**src/rtl/i2c_addr_seq_ctrl_if.sv**
```systemverilog
`default_nettype none
// ============================================================================
//  Module      : i2c_addr_seq_ctrl_if
//  Description : Bus bundle between the I2C bit-level front end and the
//                address sequencer (byte/ACK events in, strobes/address out).
//  Revision    : 1.0 - initial release
// ============================================================================
interface i2c_addr_seq_ctrl_if;
  // Events from the bit-level front end
  logic        start_det;
  logic        stop_det;
  logic        byte_valid;
  logic [7:0]  byte_data;
  logic        mack_valid;
  logic        mack;
  // Sequencer results toward front end and datapath
  logic        slave_ack;
  logic        sel_start_addr;
  logic        incr_addr;
  logic [15:0] start_addr;
  logic [15:0] cur_addr;
  logic        mem_we;
  logic        mem_re;
  logic        rw_mode;
  logic        busy;

  modport slave (
    input  start_det, stop_det, byte_valid, byte_data, mack_valid, mack,
    output slave_ack, sel_start_addr, incr_addr, start_addr, cur_addr,
           mem_we, mem_re, rw_mode, busy
  );

  modport master (
    output start_det, stop_det, byte_valid, byte_data, mack_valid, mack,
    input  slave_ack, sel_start_addr, incr_addr, start_addr, cur_addr,
           mem_we, mem_re, rw_mode, busy
  );
endinterface
`default_nettype wire

```
**src/rtl/i2c_addr_seq_ctrl.sv**
```systemverilog
`default_nettype none
// ============================================================================
//  Module      : i2c_addr_seq_ctrl
//  Description : Decodes control/address bytes of I2C flash transactions,
//                keeps the current memory address and issues write/read
//                strobes (page wrap on writes, full wrap on reads).
//  Revision    : 1.0 - initial release
// ============================================================================
module i2c_addr_seq_ctrl #(
  parameter logic [6:0] DEV_ADDR  = 7'b1010000,
  parameter int         PAGE_BITS = 6
) (
  input  logic               clk,
  input  logic               rst,
  i2c_addr_seq_ctrl_if.slave bus
);

  typedef enum logic [2:0] {
    IDLE      = 3'd0,
    CTRL      = 3'd1,
    ADDR_HI   = 3'd2,
    ADDR_LO   = 3'd3,
    WR_DATA   = 3'd4,
    RD_DATA   = 3'd5,
    WAIT_STOP = 3'd6
  } state_t;

  localparam logic [PAGE_BITS-1:0] PAGE_ONE = 1;

  state_t      state, state_nxt;
  logic        slave_ack_q, slave_ack_nxt;
  logic        sel_q, sel_nxt;
  logic        incr_q, incr_nxt;
  logic        we_q, we_nxt;
  logic        re_q, re_nxt;
  logic        rw_q, rw_nxt;
  logic        busy_q, busy_nxt;
  logic [15:0] cur_q, cur_nxt;
  logic [15:0] start_q, start_nxt;
  logic [7:0]  hi_q, hi_nxt;
  // A write strobe is followed one cycle later by its address increment;
  // an ACKed read increment is followed one cycle later by the read strobe.
  logic        wr_pend_q, wr_pend_nxt;
  logic        rd_pend_q, rd_pend_nxt;

  logic [15:0] cur_page_inc;
  logic        ctrl_match;

  assign cur_page_inc = {cur_q[15:PAGE_BITS], cur_q[PAGE_BITS-1:0] + PAGE_ONE};
  assign ctrl_match   = (bus.byte_data[7:1] == DEV_ADDR);

  // Register all state and outputs; reset returns everything to idle values
  always_ff @(posedge clk) begin
    if (rst) begin
      state       <= IDLE;
      slave_ack_q <= 1'b0;
      sel_q       <= 1'b0;
      incr_q      <= 1'b0;
      we_q        <= 1'b0;
      re_q        <= 1'b0;
      rw_q        <= 1'b0;
      busy_q      <= 1'b0;
      cur_q       <= 16'h0000;
      start_q     <= 16'h0000;
      hi_q        <= 8'h00;
      wr_pend_q   <= 1'b0;
      rd_pend_q   <= 1'b0;
    end else begin
      state       <= state_nxt;
      slave_ack_q <= slave_ack_nxt;
      sel_q       <= sel_nxt;
      incr_q      <= incr_nxt;
      we_q        <= we_nxt;
      re_q        <= re_nxt;
      rw_q        <= rw_nxt;
      busy_q      <= busy_nxt;
      cur_q       <= cur_nxt;
      start_q     <= start_nxt;
      hi_q        <= hi_nxt;
      wr_pend_q   <= wr_pend_nxt;
      rd_pend_q   <= rd_pend_nxt;
    end
  end

  // Next-state and next-output decode with stop > start > byte > mack priority
  always_comb begin
    state_nxt     = state;
    slave_ack_nxt = slave_ack_q;
    sel_nxt       = 1'b0;
    incr_nxt      = 1'b0;
    we_nxt        = 1'b0;
    re_nxt        = 1'b0;
    rw_nxt        = rw_q;
    cur_nxt       = cur_q;
    start_nxt     = start_q;
    hi_nxt        = hi_q;
    wr_pend_nxt   = 1'b0;
    rd_pend_nxt   = 1'b0;

    // The byte was already written, so its address advance always completes
    if (wr_pend_q) begin
      incr_nxt = 1'b1;
      cur_nxt  = cur_page_inc;
    end
    // A read for a transaction that was just terminated is not issued
    if (rd_pend_q && !bus.stop_det && !bus.start_det) begin
      re_nxt = 1'b1;
    end

    if (bus.stop_det) begin
      state_nxt     = IDLE;
      slave_ack_nxt = 1'b0;
    end else if (bus.start_det) begin
      state_nxt     = CTRL;
      slave_ack_nxt = 1'b0;
    end else if (bus.byte_valid) begin
      case (state)
        CTRL: begin
          if (ctrl_match) begin
            slave_ack_nxt = 1'b1;
            rw_nxt        = bus.byte_data[0];
            if (bus.byte_data[0]) begin
              state_nxt = RD_DATA;
              re_nxt    = 1'b1;
            end else begin
              state_nxt = ADDR_HI;
            end
          end else begin
            slave_ack_nxt = 1'b0;
            state_nxt     = WAIT_STOP;
          end
        end
        ADDR_HI: begin
          hi_nxt        = bus.byte_data;
          slave_ack_nxt = 1'b1;
          state_nxt     = ADDR_LO;
        end
        ADDR_LO: begin
          start_nxt     = {hi_q, bus.byte_data};
          cur_nxt       = {hi_q, bus.byte_data};
          sel_nxt       = 1'b1;
          slave_ack_nxt = 1'b1;
          state_nxt     = WR_DATA;
        end
        WR_DATA: begin
          we_nxt        = 1'b1;
          slave_ack_nxt = 1'b1;
          wr_pend_nxt   = 1'b1;
        end
        WAIT_STOP: begin
          slave_ack_nxt = 1'b0;
        end
        default: begin
        end
      endcase
    end else if (bus.mack_valid && (state == RD_DATA)) begin
      if (bus.mack) begin
        incr_nxt    = 1'b1;
        cur_nxt     = cur_q + 16'd1;
        rd_pend_nxt = 1'b1;
      end else begin
        state_nxt     = WAIT_STOP;
        slave_ack_nxt = 1'b0;
      end
    end

    busy_nxt = (state_nxt != IDLE);
  end

  assign bus.slave_ack      = slave_ack_q;
  assign bus.sel_start_addr = sel_q;
  assign bus.incr_addr      = incr_q;
  assign bus.start_addr     = start_q;
  assign bus.cur_addr       = cur_q;
  assign bus.mem_we         = we_q;
  assign bus.mem_re         = re_q;
  assign bus.rw_mode        = rw_q;
  assign bus.busy           = busy_q;

endmodule
`default_nettype wire

```
**src/flat_wrapper.sv**
```systemverilog
// flat-port wrapper written by rule: the top's interface ports become plain ports
module i2c_addr_seq_ctrl_flat 
#(
  parameter logic [6:0] DEV_ADDR  = 7'b1010000,
  parameter int         PAGE_BITS = 6
)
  (clk, rst, bus_start_det, bus_stop_det, bus_byte_valid, bus_byte_data, bus_mack_valid, bus_mack, bus_slave_ack, bus_sel_start_addr, bus_incr_addr, bus_start_addr, bus_cur_addr, bus_mem_we, bus_mem_re, bus_rw_mode, bus_busy);
  i2c_addr_seq_ctrl_if bus_i ();
  input  logic clk;
  input  logic rst;
  input wire logic [$bits(bus_i.start_det)-1:0] bus_start_det;
  input wire logic [$bits(bus_i.stop_det)-1:0] bus_stop_det;
  input wire logic [$bits(bus_i.byte_valid)-1:0] bus_byte_valid;
  input wire logic [$bits(bus_i.byte_data)-1:0] bus_byte_data;
  input wire logic [$bits(bus_i.mack_valid)-1:0] bus_mack_valid;
  input wire logic [$bits(bus_i.mack)-1:0] bus_mack;
  output wire logic [$bits(bus_i.slave_ack)-1:0] bus_slave_ack;
  output wire logic [$bits(bus_i.sel_start_addr)-1:0] bus_sel_start_addr;
  output wire logic [$bits(bus_i.incr_addr)-1:0] bus_incr_addr;
  output wire logic [$bits(bus_i.start_addr)-1:0] bus_start_addr;
  output wire logic [$bits(bus_i.cur_addr)-1:0] bus_cur_addr;
  output wire logic [$bits(bus_i.mem_we)-1:0] bus_mem_we;
  output wire logic [$bits(bus_i.mem_re)-1:0] bus_mem_re;
  output wire logic [$bits(bus_i.rw_mode)-1:0] bus_rw_mode;
  output wire logic [$bits(bus_i.busy)-1:0] bus_busy;
  assign bus_i.start_det = bus_start_det;
  assign bus_i.stop_det = bus_stop_det;
  assign bus_i.byte_valid = bus_byte_valid;
  assign bus_i.byte_data = bus_byte_data;
  assign bus_i.mack_valid = bus_mack_valid;
  assign bus_i.mack = bus_mack;
  assign bus_slave_ack = bus_i.slave_ack;
  assign bus_sel_start_addr = bus_i.sel_start_addr;
  assign bus_incr_addr = bus_i.incr_addr;
  assign bus_start_addr = bus_i.start_addr;
  assign bus_cur_addr = bus_i.cur_addr;
  assign bus_mem_we = bus_i.mem_we;
  assign bus_mem_re = bus_i.mem_re;
  assign bus_rw_mode = bus_i.rw_mode;
  assign bus_busy = bus_i.busy;
  i2c_addr_seq_ctrl #(.DEV_ADDR(DEV_ADDR), .PAGE_BITS(PAGE_BITS)) u_core (.clk(clk), .rst(rst), .bus(bus_i));
endmodule
```
**config.mk**
```make
export PLATFORM = asap7
export DESIGN_NAME = i2c_addr_seq_ctrl_flat
export DESIGN_NICKNAME = d
export VERILOG_FILES = /design/src/rtl/i2c_addr_seq_ctrl_if.sv /design/src/rtl/i2c_addr_seq_ctrl.sv /design/src/flat_wrapper.sv
export SDC_FILE = /design/constraint.sdc
export NUM_CORES = 1
export LEC_CHECK = 0
export BUFFER_PORTS_ARGS = -buffer_cell BUFx3_ASAP7_75t_R
export CORE_ASPECT_RATIO = 1.2
export CORE_MARGIN = 1
export CORE_UTILIZATION = 56
export CORNER = TC
export CTS_CLUSTER_SIZE = 16
export DETAILED_ROUTE_END_ITERATION = 8
export PLACE_DENSITY = 0.9
export SETUP_SLACK_MARGIN = 50.0
export SYNTH_ARGS = -nofsm -noshare
export SYNTH_HDL_FRONTEND = slang
export SYNTH_SLANG_ARGS = --single-unit
```
**constraint.sdc**
```tcl
# times in ps, capacitances in fF
create_clock -name clk -period 323 [get_ports clk]
set_input_delay 48.45 -clock clk [delete_from_list [all_inputs] [get_ports clk]]
set_output_delay 48.45 -clock clk [all_outputs]
set_load 10 [all_outputs]
```
==> results.cfg, run 1 <==
[status]
status = finished, final reports clean

[global_route]
grt_overflow = 0
grt_max_degree = 34
grt_pass1_wl_mm = 1.33
grtUsageTotal_pct = 9.35
grt_pass1_vias = 2867

[die]
dieArea_um2 = 109
core_area_um2 = 68.3
fp.dieW_um = 9.70
design.portCount = 54
die_y_um = 11.2
placementRows = 33
start_util_pct = 58.4

[place]
dp_hpwl_um = 609
io_buffers = 53
gp_congestion = 0.591

[routing]
drc = 0
vias = 3191
dr_wl_m3_um = 434
wl_per_cell_um = 1.85
ant_nets = 0
firstDrtPassIters = 2
routed_wirelength_um = 834
drtIter0Drc = 91
wirelength_m2_um = 283
viasPerCell = 7.06
m4WireLength_um = 83

[synthesis]
synth_area_um2 = 39.9
synth_cells = 323
synth_fp_nets = 338
synth.distinct_cells = 32
syn_area_per_cell_um2 = 0.123
ys_seq_elements = 51
seq_area_frac_synth_pct = 37.3
ys_warn_count = 1

[power]
ir_drop_uv = 2760
power_density_nw_per_um2 = 6240
p_leak_nw = 50.5

[setup_path]
crit_path_end_kind = register
critPathMaxStageDelay_ps = 64
arrival_ps = 329
critPathMaxFanout = 4
critPathSlowestCell = DFFHQNx1
crit_required_ps = 373
cp-start-kind = register
crit_type = register to register
cp_cell_sequence = OR5x1, BUFx3, OR4x1, OA22x2, OAI21x1, OA211x2

[sta]
max_freq_ghz = 3.58
rsz0062_at_grt = true
final.setup.tns_ps = 0
fin_skew_ps = 6.70
finalSetupViolations = 0
fin_crit_sh_pct = 86.4
finalHoldViolCount = 0
drv_slew = 0
finalCriticalPeriod_ps = 279
maxSlewHeadroom_pct = 76.5
worst-slew-pin-transition_ps = 75.3

[clocking]
clk_pin_slew_ps = 52
cts_buffer_depth = 2
htreeDepth = 2
clk_latency_ps = 61
cts_buffers = 5
cts_hold_buf = 0
tritoncts = built
cts_root_buf = BUFx2
clock_sinks = 51

[finish]
final_cell_mix = 74 x BUFx3, 58 x INVx1, 51 x DFFHQNx1, 27 x OA211x2, 23 x NAND2x1
diodes = 0
fin_util_pct = 70.1
fillerInstances = 346
final_common_cell = BUFx3
drive_above_1_share_pct = 38.3
syn2layout_area_growth_pct = 20.2
final_nets = 400

[job]
cap_viol_max_count = 0

[hold_path]
hold_path_class = primary input to register
## worst max-delay path: cells and delay by family (launching register included)
kind,cells,cell delay [ps]
simple gates,2,107
compound gates,3,69
buf+inv,1,27
flops,1,64
## metrics by stage
step	total power, W	area [µm²]	hold WS (ps)	setup slack [ps]	instances
3_5_place_dp	0.000215	45.7	60.3	31.5	431
6_report	0.000299	47.9	6.82	43.9	452
2_1_floorplan	0.000207	40.0	47.9	33.4	323
4_1_cts	0.000299	47.4	5.81	47.1	447
5_1_grt	0.000306	47.9	2.37	35.2	452
3_3_place_gp	0.000215	45.7	60.3	35.8	431
## sequential cells by signal, indices dropped and copies added, names as in the netlist
register,cells
u_core.state,3
u_core.bus.cur_addr,16
u_core.bus.rw_mode,1
u_core.bus.incr_addr,1
u_core.bus.start_addr,16
u_core.hi_q,8
u_core.bus.busy,1
u_core.bus.mem_we,1
u_core.rd_pend_q,1
u_core.bus.sel_start_addr,1
u_core.bus.slave_ack,1
u_core.bus.mem_re,1
## what timing repair did
action                     4_1_cts  5_1_grt
setup endpoints to repair       12       12
pin swaps                        1        5
gates cloned                     0        1
setup buffers                    8        4
gates resized for setup          2        3
## kinds of logic after synthesis
family | Yosys count | synth area share (%)
flops | 51 | 37.3
buf+inv | 80 | 10.7
simple gates | 92 | 22.2
compound gates | 92 | 26.6
xor+xnor | 8 | 3.22
## report_power, final
part           internal, W  switching, W  leakage (nW)  total (W)
sequential        0.000186   0.000000392          11.2   0.000186
combinational   0.00000722     0.0000136          38.6  0.0000208
clock            0.0000230     0.0000694         0.765  0.0000924
total             0.000216     0.0000834          50.5   0.000299
## path summary, 6_finish.rpt
check,startpoint,slack (ps),end,cells after the start
worst max register to register,u_core.bus.cur_addr[0]$_SDFF_PP0_,44,u_core.bus.cur_addr[12]$_SDFFE_PP0P_,6
worst min register to register,u_core.rd_pend_q$_SDFF_PP0_,60,u_core.bus.mem_re$_SDFF_PP0_,2
worst min-delay path,bus_start_det,7,u_core.bus.mem_re$_SDFF_PP0_,3
worst max-delay path,u_core.bus.cur_addr[0]$_SDFF_PP0_,44,u_core.bus.cur_addr[12]$_SDFFE_PP0P_,6
## cell type report
cell class                 count  area (µm²)  share of cell area [%]
inverter                      59        2.60                    5.42
clock inverter                 3       0.539                    1.13
sequential                    51        14.9                    31.0
tap                           66        1.92                    4.02
clock buffer                   5       0.365                   0.761
timing repair buffer          75        6.62                    13.8
multi-input combinational    193        21.0                    43.8
## cell usage after synthesis, drive strengths merged
cell type,number,area [µm²]
BUF,21,1.69
OR2,11,0.962
XOR2,2,0.321
NOR2,8,0.700
OR3,14,1.22
AO32,20,2.33
NOR3,3,0.481
XNOR2,6,0.962
AOI21,8,0.933
INV,59,2.58
OA31,1,0.219
NAND2,24,2.10
OAI21,4,0.467
AND4,2,0.204
OA22,2,0.292
OR4,6,0.612
AOI211,2,0.350
AO33,1,0.146
AND3,7,0.612
AND5,6,0.875
AOI22,1,0.146
AO211,1,0.233
OR5,4,0.467
OA21,2,0.204
AO21,22,1.92
AND2,7,0.612
OA211,27,3.15
AOI221,1,0.204
DFFHQN,51,14.9
## layer usage
layer | vias to the layer above | track usage [%] | share of wire [%]
M7 | - | 0 | 0
M6 | 0 | 0 | 0
M5 | 0 | 3.13 | 3.8
M4 | 35 | 2.62 | 10
M3 | 214 | 20.5 | 52
M2 | 1687 | 19.0 | 34
M1 | 1255 | - | -
Note: power is estimated with default switching activity, not from simulation.
==> run 2: changes to the inputs <==
--- a/config.mk
+++ b/config.mk
@@ -8,12 +8,11 @@
 export BUFFER_PORTS_ARGS = -buffer_cell BUFx3_ASAP7_75t_R
 export CORE_ASPECT_RATIO = 1.2
 export CORE_MARGIN = 1
-export CORE_UTILIZATION = 56
+export CORE_UTILIZATION = 45
 export CORNER = TC
 export CTS_CLUSTER_SIZE = 16
 export DETAILED_ROUTE_END_ITERATION = 8
-export PLACE_DENSITY = 0.9
-export SETUP_SLACK_MARGIN = 50.0
+export PLACE_DENSITY = 0.77
 export SYNTH_ARGS = -nofsm -noshare
 export SYNTH_HDL_FRONTEND = slang
 export SYNTH_SLANG_ARGS = --single-unit
==> run 2 against run 1 <==
Net effect:
- non-clock buffer count decreased by 8
- final cell count decreased by 0.44%
- largest cell class unchanged
- total power about the same
- global-route usage decreased by 1.4 points
- wire length decreased by 1.7%
- via count decreased by 3.3%
- die area increased by 20%
- core utilization decreased by 15 points
- sequential share of layout area increased by 0.69 points
- combinational power about the same
==> results.cfg, run 2 (same netlist as run 1, synthesis figures left out) <==
[power]
ir_drop_uv = 2110
power_density_nw_per_um2 = 6390
p_leak_nw = 48.1
power_w = 0.000299

[setup_path]
crit_required_ps = 370
ff2ff_setup_slack_ps = 20
critPathMaxFanout = 6
reg2reg_depth = 5
crit_path_end_kind = register
r2r_end = u_core.bus.cur_addr[15]$_SDFFE_PP0P_
crit-reg2reg-launch = u_core.bus.cur_addr[4]$_SDFF_PP0_
arrival_ps = 350
cp-start-kind = register
crit_type = register to register

[clocking]
clk_latency_ps = 60
cts_hold_buf = 0
cts_root_buf = BUFx2
clock_sinks = 51
htreeDepth = 2
tritoncts = built
cts_buffers = 5
clk_pin_slew_ps = 47
ctsResizeCount = 0
cts_buffer_depth = 2
cts_setup_buffers = 0

[global_route]
grt_overflow = 0
grt_pass1_wl_mm = 1.34
grtUsageTotal_pct = 8.00
grt_max_degree = 34
grt_pass1_vias = 2913

[sta]
drv_slew = 0
worst-slew-pin-transition_ps = 86.1
finalSetupViolations = 0
finalHoldViolCount = 0
setup_slack_ps = 20.4
fin_skew_ps = 6.80
max_freq_ghz = 3.30
finalCriticalPeriod_ps = 303
maxSlewHeadroom_pct = 73.1
rsz0062_at_grt = false
final.setup.tns_ps = 0
fin_crit_sh_pct = 93.7

[routing]
drtIter0Drc = 106
vias = 3086
viasPerCell = 6.86
drc = 0
firstDrtPassIters = 4
ant_nets = 0
wl_per_cell_um = 1.82
routed_wirelength_um = 820

[place]
post_dp_cell_area_um2 = 46.2
io_buffers = 53
place_ws_ps = 28.6
gp_congestion = 0.555
dp_hpwl_um = 632

[die]
design.portCount = 54
dieArea_um2 = 130
placementRows = 37
die_y_um = 12.3
fp.dieW_um = 10.6
core_area_um2 = 85.2
start_util_pct = 46.8

[finish]
final_cell_mix = 67 x BUFx3, 59 x INVx1, 51 x DFFHQNx1, 27 x OA211x2, 24 x NAND2x1
syn2layout_area_growth_pct = 17.6
drive_above_1_share_pct = 35.9
diodes = 0
final_common_cell = BUFx3
final_nets = 391
fin_util_pct = 55.0
final_area_um2 = 46.9

[hold_path]
min_path_cells = 2
worstHoldStart = rst
hold_path_class = primary input to register
hold_end = u_core.bus.mem_re$_SDFF_PP0_

[status]
status = finished, final reports clean

[job]
cap_viol_max_count = 0
## run 2: worst max-delay path, stage by stage, from the launching register on
cell and delay [ps]:
DFFHQNx1 71, OR5x1 68, OR5x1 61, INVx1 17
AND5x1 43, OA31x2 29
## run 2: worst max path at each step
stage | cells after the start | slack, ps | endpoint | start
floorplan | 6 | 28 | u_core.bus.cur_addr[15]$_SDFFE_PP0P_ | u_core.bus.cur_addr[2]$_SDFF_PP0_
global placement | 5 | 32 | u_core.bus.cur_addr[15]$_SDFFE_PP0P_ | u_core.bus.cur_addr[4]$_SDFF_PP0_
detailed placement | 5 | 29 | u_core.bus.cur_addr[15]$_SDFFE_PP0P_ | u_core.bus.cur_addr[4]$_SDFF_PP0_
CTS | 5 | 23 | u_core.bus.cur_addr[15]$_SDFFE_PP0P_ | u_core.bus.cur_addr[4]$_SDFF_PP0_
global route | 5 | 14 | u_core.bus.cur_addr[15]$_SDFFE_PP0P_ | u_core.bus.cur_addr[4]$_SDFF_PP0_
finish | 5 | 20 | u_core.bus.cur_addr[15]$_SDFFE_PP0P_ | u_core.bus.cur_addr[4]$_SDFF_PP0_
## run 2: cell type report
type / instances / area (µm²)
repair buffers: 67 / 5.86
clock buffers: 7 / 0.685
multi-input cells: 192 / 20.7
flip-flops and latches: 51 / 14.9
inverters: 59 / 2.58
fillers: 461 / 38.3
well taps: 74 / 2.16
## run 2: where the power goes
part / total [W] / internal, W / leakage (nW) / switching [W]
clock network: 0.0000929 / 0.0000344 / 0.784 / 0.0000585
registers: 0.000186 / 0.000186 / 11.2 / 0.000000321
logic: 0.0000207 / 0.00000729 / 36.2 / 0.0000134
## run 2: metal layers
metal  wire, µm  global-route usage (%)  vias up
M4           88                    2.40       34
M7            0                       0        -
M6            0                       0        0
M2          291                    17.0     1613
M3          416                    17.0      205
M5           23                    2.44        0
M1            -                       -     1234
## run 2: per-stage QoR
stage | hold slack (ps) | std cells
2_1_floorplan | 47.9 | 323
3_3_place_gp | 60.1 | 443
3_5_place_dp | 60.5 | 443
4_1_cts | 9.28 | 450
5_1_grt | 8.91 | 450
6_report | 10.3 | 450
==> run 3: changes to the inputs <==
--- a/config.mk
+++ b/config.mk
@@ -12,7 +12,7 @@
 export CORNER = TC
 export CTS_CLUSTER_SIZE = 16
 export DETAILED_ROUTE_END_ITERATION = 8
-export PLACE_DENSITY = 0.77
+export PLACE_DENSITY_LB_ADDON = 0.12
 export SYNTH_ARGS = -nofsm -noshare
 export SYNTH_HDL_FRONTEND = slang
 export SYNTH_SLANG_ARGS = --single-unit
==> run 3 against run 2 <==
Net effect:
- maximum frequency fell by 1.2%
- setup slack got worse by 3.6 ps
- non-clock buffer count decreased by 1
- largest cell class unchanged
==> results.cfg, run 3 (same netlist as run 1, synthesis figures left out) <==
[finish]
final_area_um2 = 47.1
final_common_cell = BUFx3
ff_latch_area_um2 = 14.9
stdcell_count = 450
diodes = 0
final_nets = 390
fillerInstances = 493
multi_input_area_um2 = 20.7
drive_above_1_share_pct = 35.9
syn2layout_area_growth_pct = 18.2
final_cell_mix = 66 x BUFx3, 59 x INVx1, 51 x DFFHQNx1, 27 x OA211x2, 24 x NAND2x1

[sta]
max_freq_ghz = 3.26
final.setup.tns_ps = 0
rsz0062_at_grt = false
fin_skew_ps = 6.29
timing.hold.ws_ps = 5.87
finalSetupViolations = 0
worst-slew-pin-transition_ps = 88.5
fin_crit_sh_pct = 94.8
maxSlewHeadroom_pct = 72.4
finalCriticalPeriod_ps = 306
finalHoldViolCount = 0
setup_slack_ps = 16.7
drv_slew = 0

[global_route]
grtUsageTotal_pct = 8.13
grt_overflow = 0
grt_max_degree = 35
grt_pass1_wl_mm = 1.37
grt_pass1_vias = 2910

[routing]
viasPerCell = 6.74
routed_wirelength_um = 844
vias = 3034
drc = 0
wl_per_cell_um = 1.88
ant_nets = 0
drtIter0Drc = 124
firstDrtPassIters = 4

[power]
p_sw_share_pct = 25.1
clkPwrFrac_pct = 36.5
ir_drop_uv = 2960
internal-power_w = 0.000243
p_leak_nw = 48.5
pwr-share-seq_pct = 57.2
p_sw_w = 0.0000817
power_density_nw_per_um2 = 6900
comb_power_share_pct = 6.3

[setup_path]
cp-start-kind = register
arrival_ps = 359
crit_required_ps = 375
cp_num_buf_inv = 1
cp_cell_sequence = INVx1, AND5x2, AND2x2, AND5x1, OA31x2
crit_type = register to register
critPathMaxFanout = 16
crit_path_end_kind = register
critPathSlowestCell = DFFHQNx1
critPathMaxStageDelay_ps = 92
cp_top_family = simple AND/OR/NAND/NOR gates

[die]
core_area_um2 = 85.2
design.portCount = 54
die_y_um = 12.3
start_util_pct = 46.8
placementRows = 37
fp.dieW_um = 10.6
dieArea_um2 = 130

[clocking]
ctsResizeCount = 0
cts_hold_buf = 0
tritoncts = built
clk_pin_slew_ps = 50
clk_latency_ps = 62
cts_root_buf = BUFx2
cts_setup_buffers = 0
cts_buffers = 5
clock_sinks = 51
htreeDepth = 2
cts_buffer_depth = 2

[place]
gp_congestion = 0.566
place_ws_ps = 24.0
post_dp_cell_area_um2 = 46.1
dp_hpwl_um = 632
io_buffers = 53
place_inst = 442

[hold_path]
hold_path_class = primary input to register

[job]
cap_viol_max_count = 0

[status]
status = finished, final reports clean
run 3: cell type report:
class                   instances  area share [%]
clock inverters                 2           0.433
multi-input cells             192            44.0
clock buffers                   6            1.70
flip-flops and latches         51            31.6
well taps                      74            4.58
inverters                      59            5.48
repair buffers                 66            12.3
run 3: per-layer routing:
layer,GRT usage [%],wire [µm],vias up
M7,0,0,-
M2,16.8,313,1596
M3,17.2,425,166
M1,-,-,1233
M6,0,0,0
M4,2.40,64,39
M5,3.14,40,0
run 3: worst min-delay path, stage by stage:
cell and delay (ps):
BUFx3 15, OR3x1 17, AOI21x1 9
run 3: per-stage QoR:
stage          power [W]  utilization [%]
2_1_floorplan   0.000207                -
3_3_place_gp    0.000215             54.1
3_5_place_dp    0.000215             54.1
4_1_cts         0.000326             55.3
5_1_grt         0.000333             55.3
6_report        0.000325             55.3
run 3: worst paths after layout:
| path | startpoint | endpoint | slack (ps) | cells past startpoint |
|---|---|---|---|---|
| min reg2reg | u_core.rd_pend_q$_SDFF_PP0_ | u_core.bus.mem_re$_SDFF_PP0_ | 60 | 2 |
| max | u_core.state[2]$_SDFF_PP0_ | u_core.bus.cur_addr[15]$_SDFFE_PP0P_ | 17 | 5 |
| min | bus_start_det | u_core.bus.mem_re$_SDFF_PP0_ | 6 | 3 |
| max reg2reg | u_core.state[2]$_SDFF_PP0_ | u_core.bus.cur_addr[15]$_SDFFE_PP0P_ | 17 | 5 |
run 3: power groups by stage:
stage	Clock [W]	Sequential, W	Combinational, W
2_1_floorplan	0	0.000194	0.0000123
3_5_place_dp	0	0.000195	0.0000206
3_3_place_gp	0	0.000195	0.0000205
6_report	0.000119	0.000186	0.0000205
5_1_grt	0.000125	0.000186	0.0000215
4_1_cts	0.000119	0.000186	0.0000206
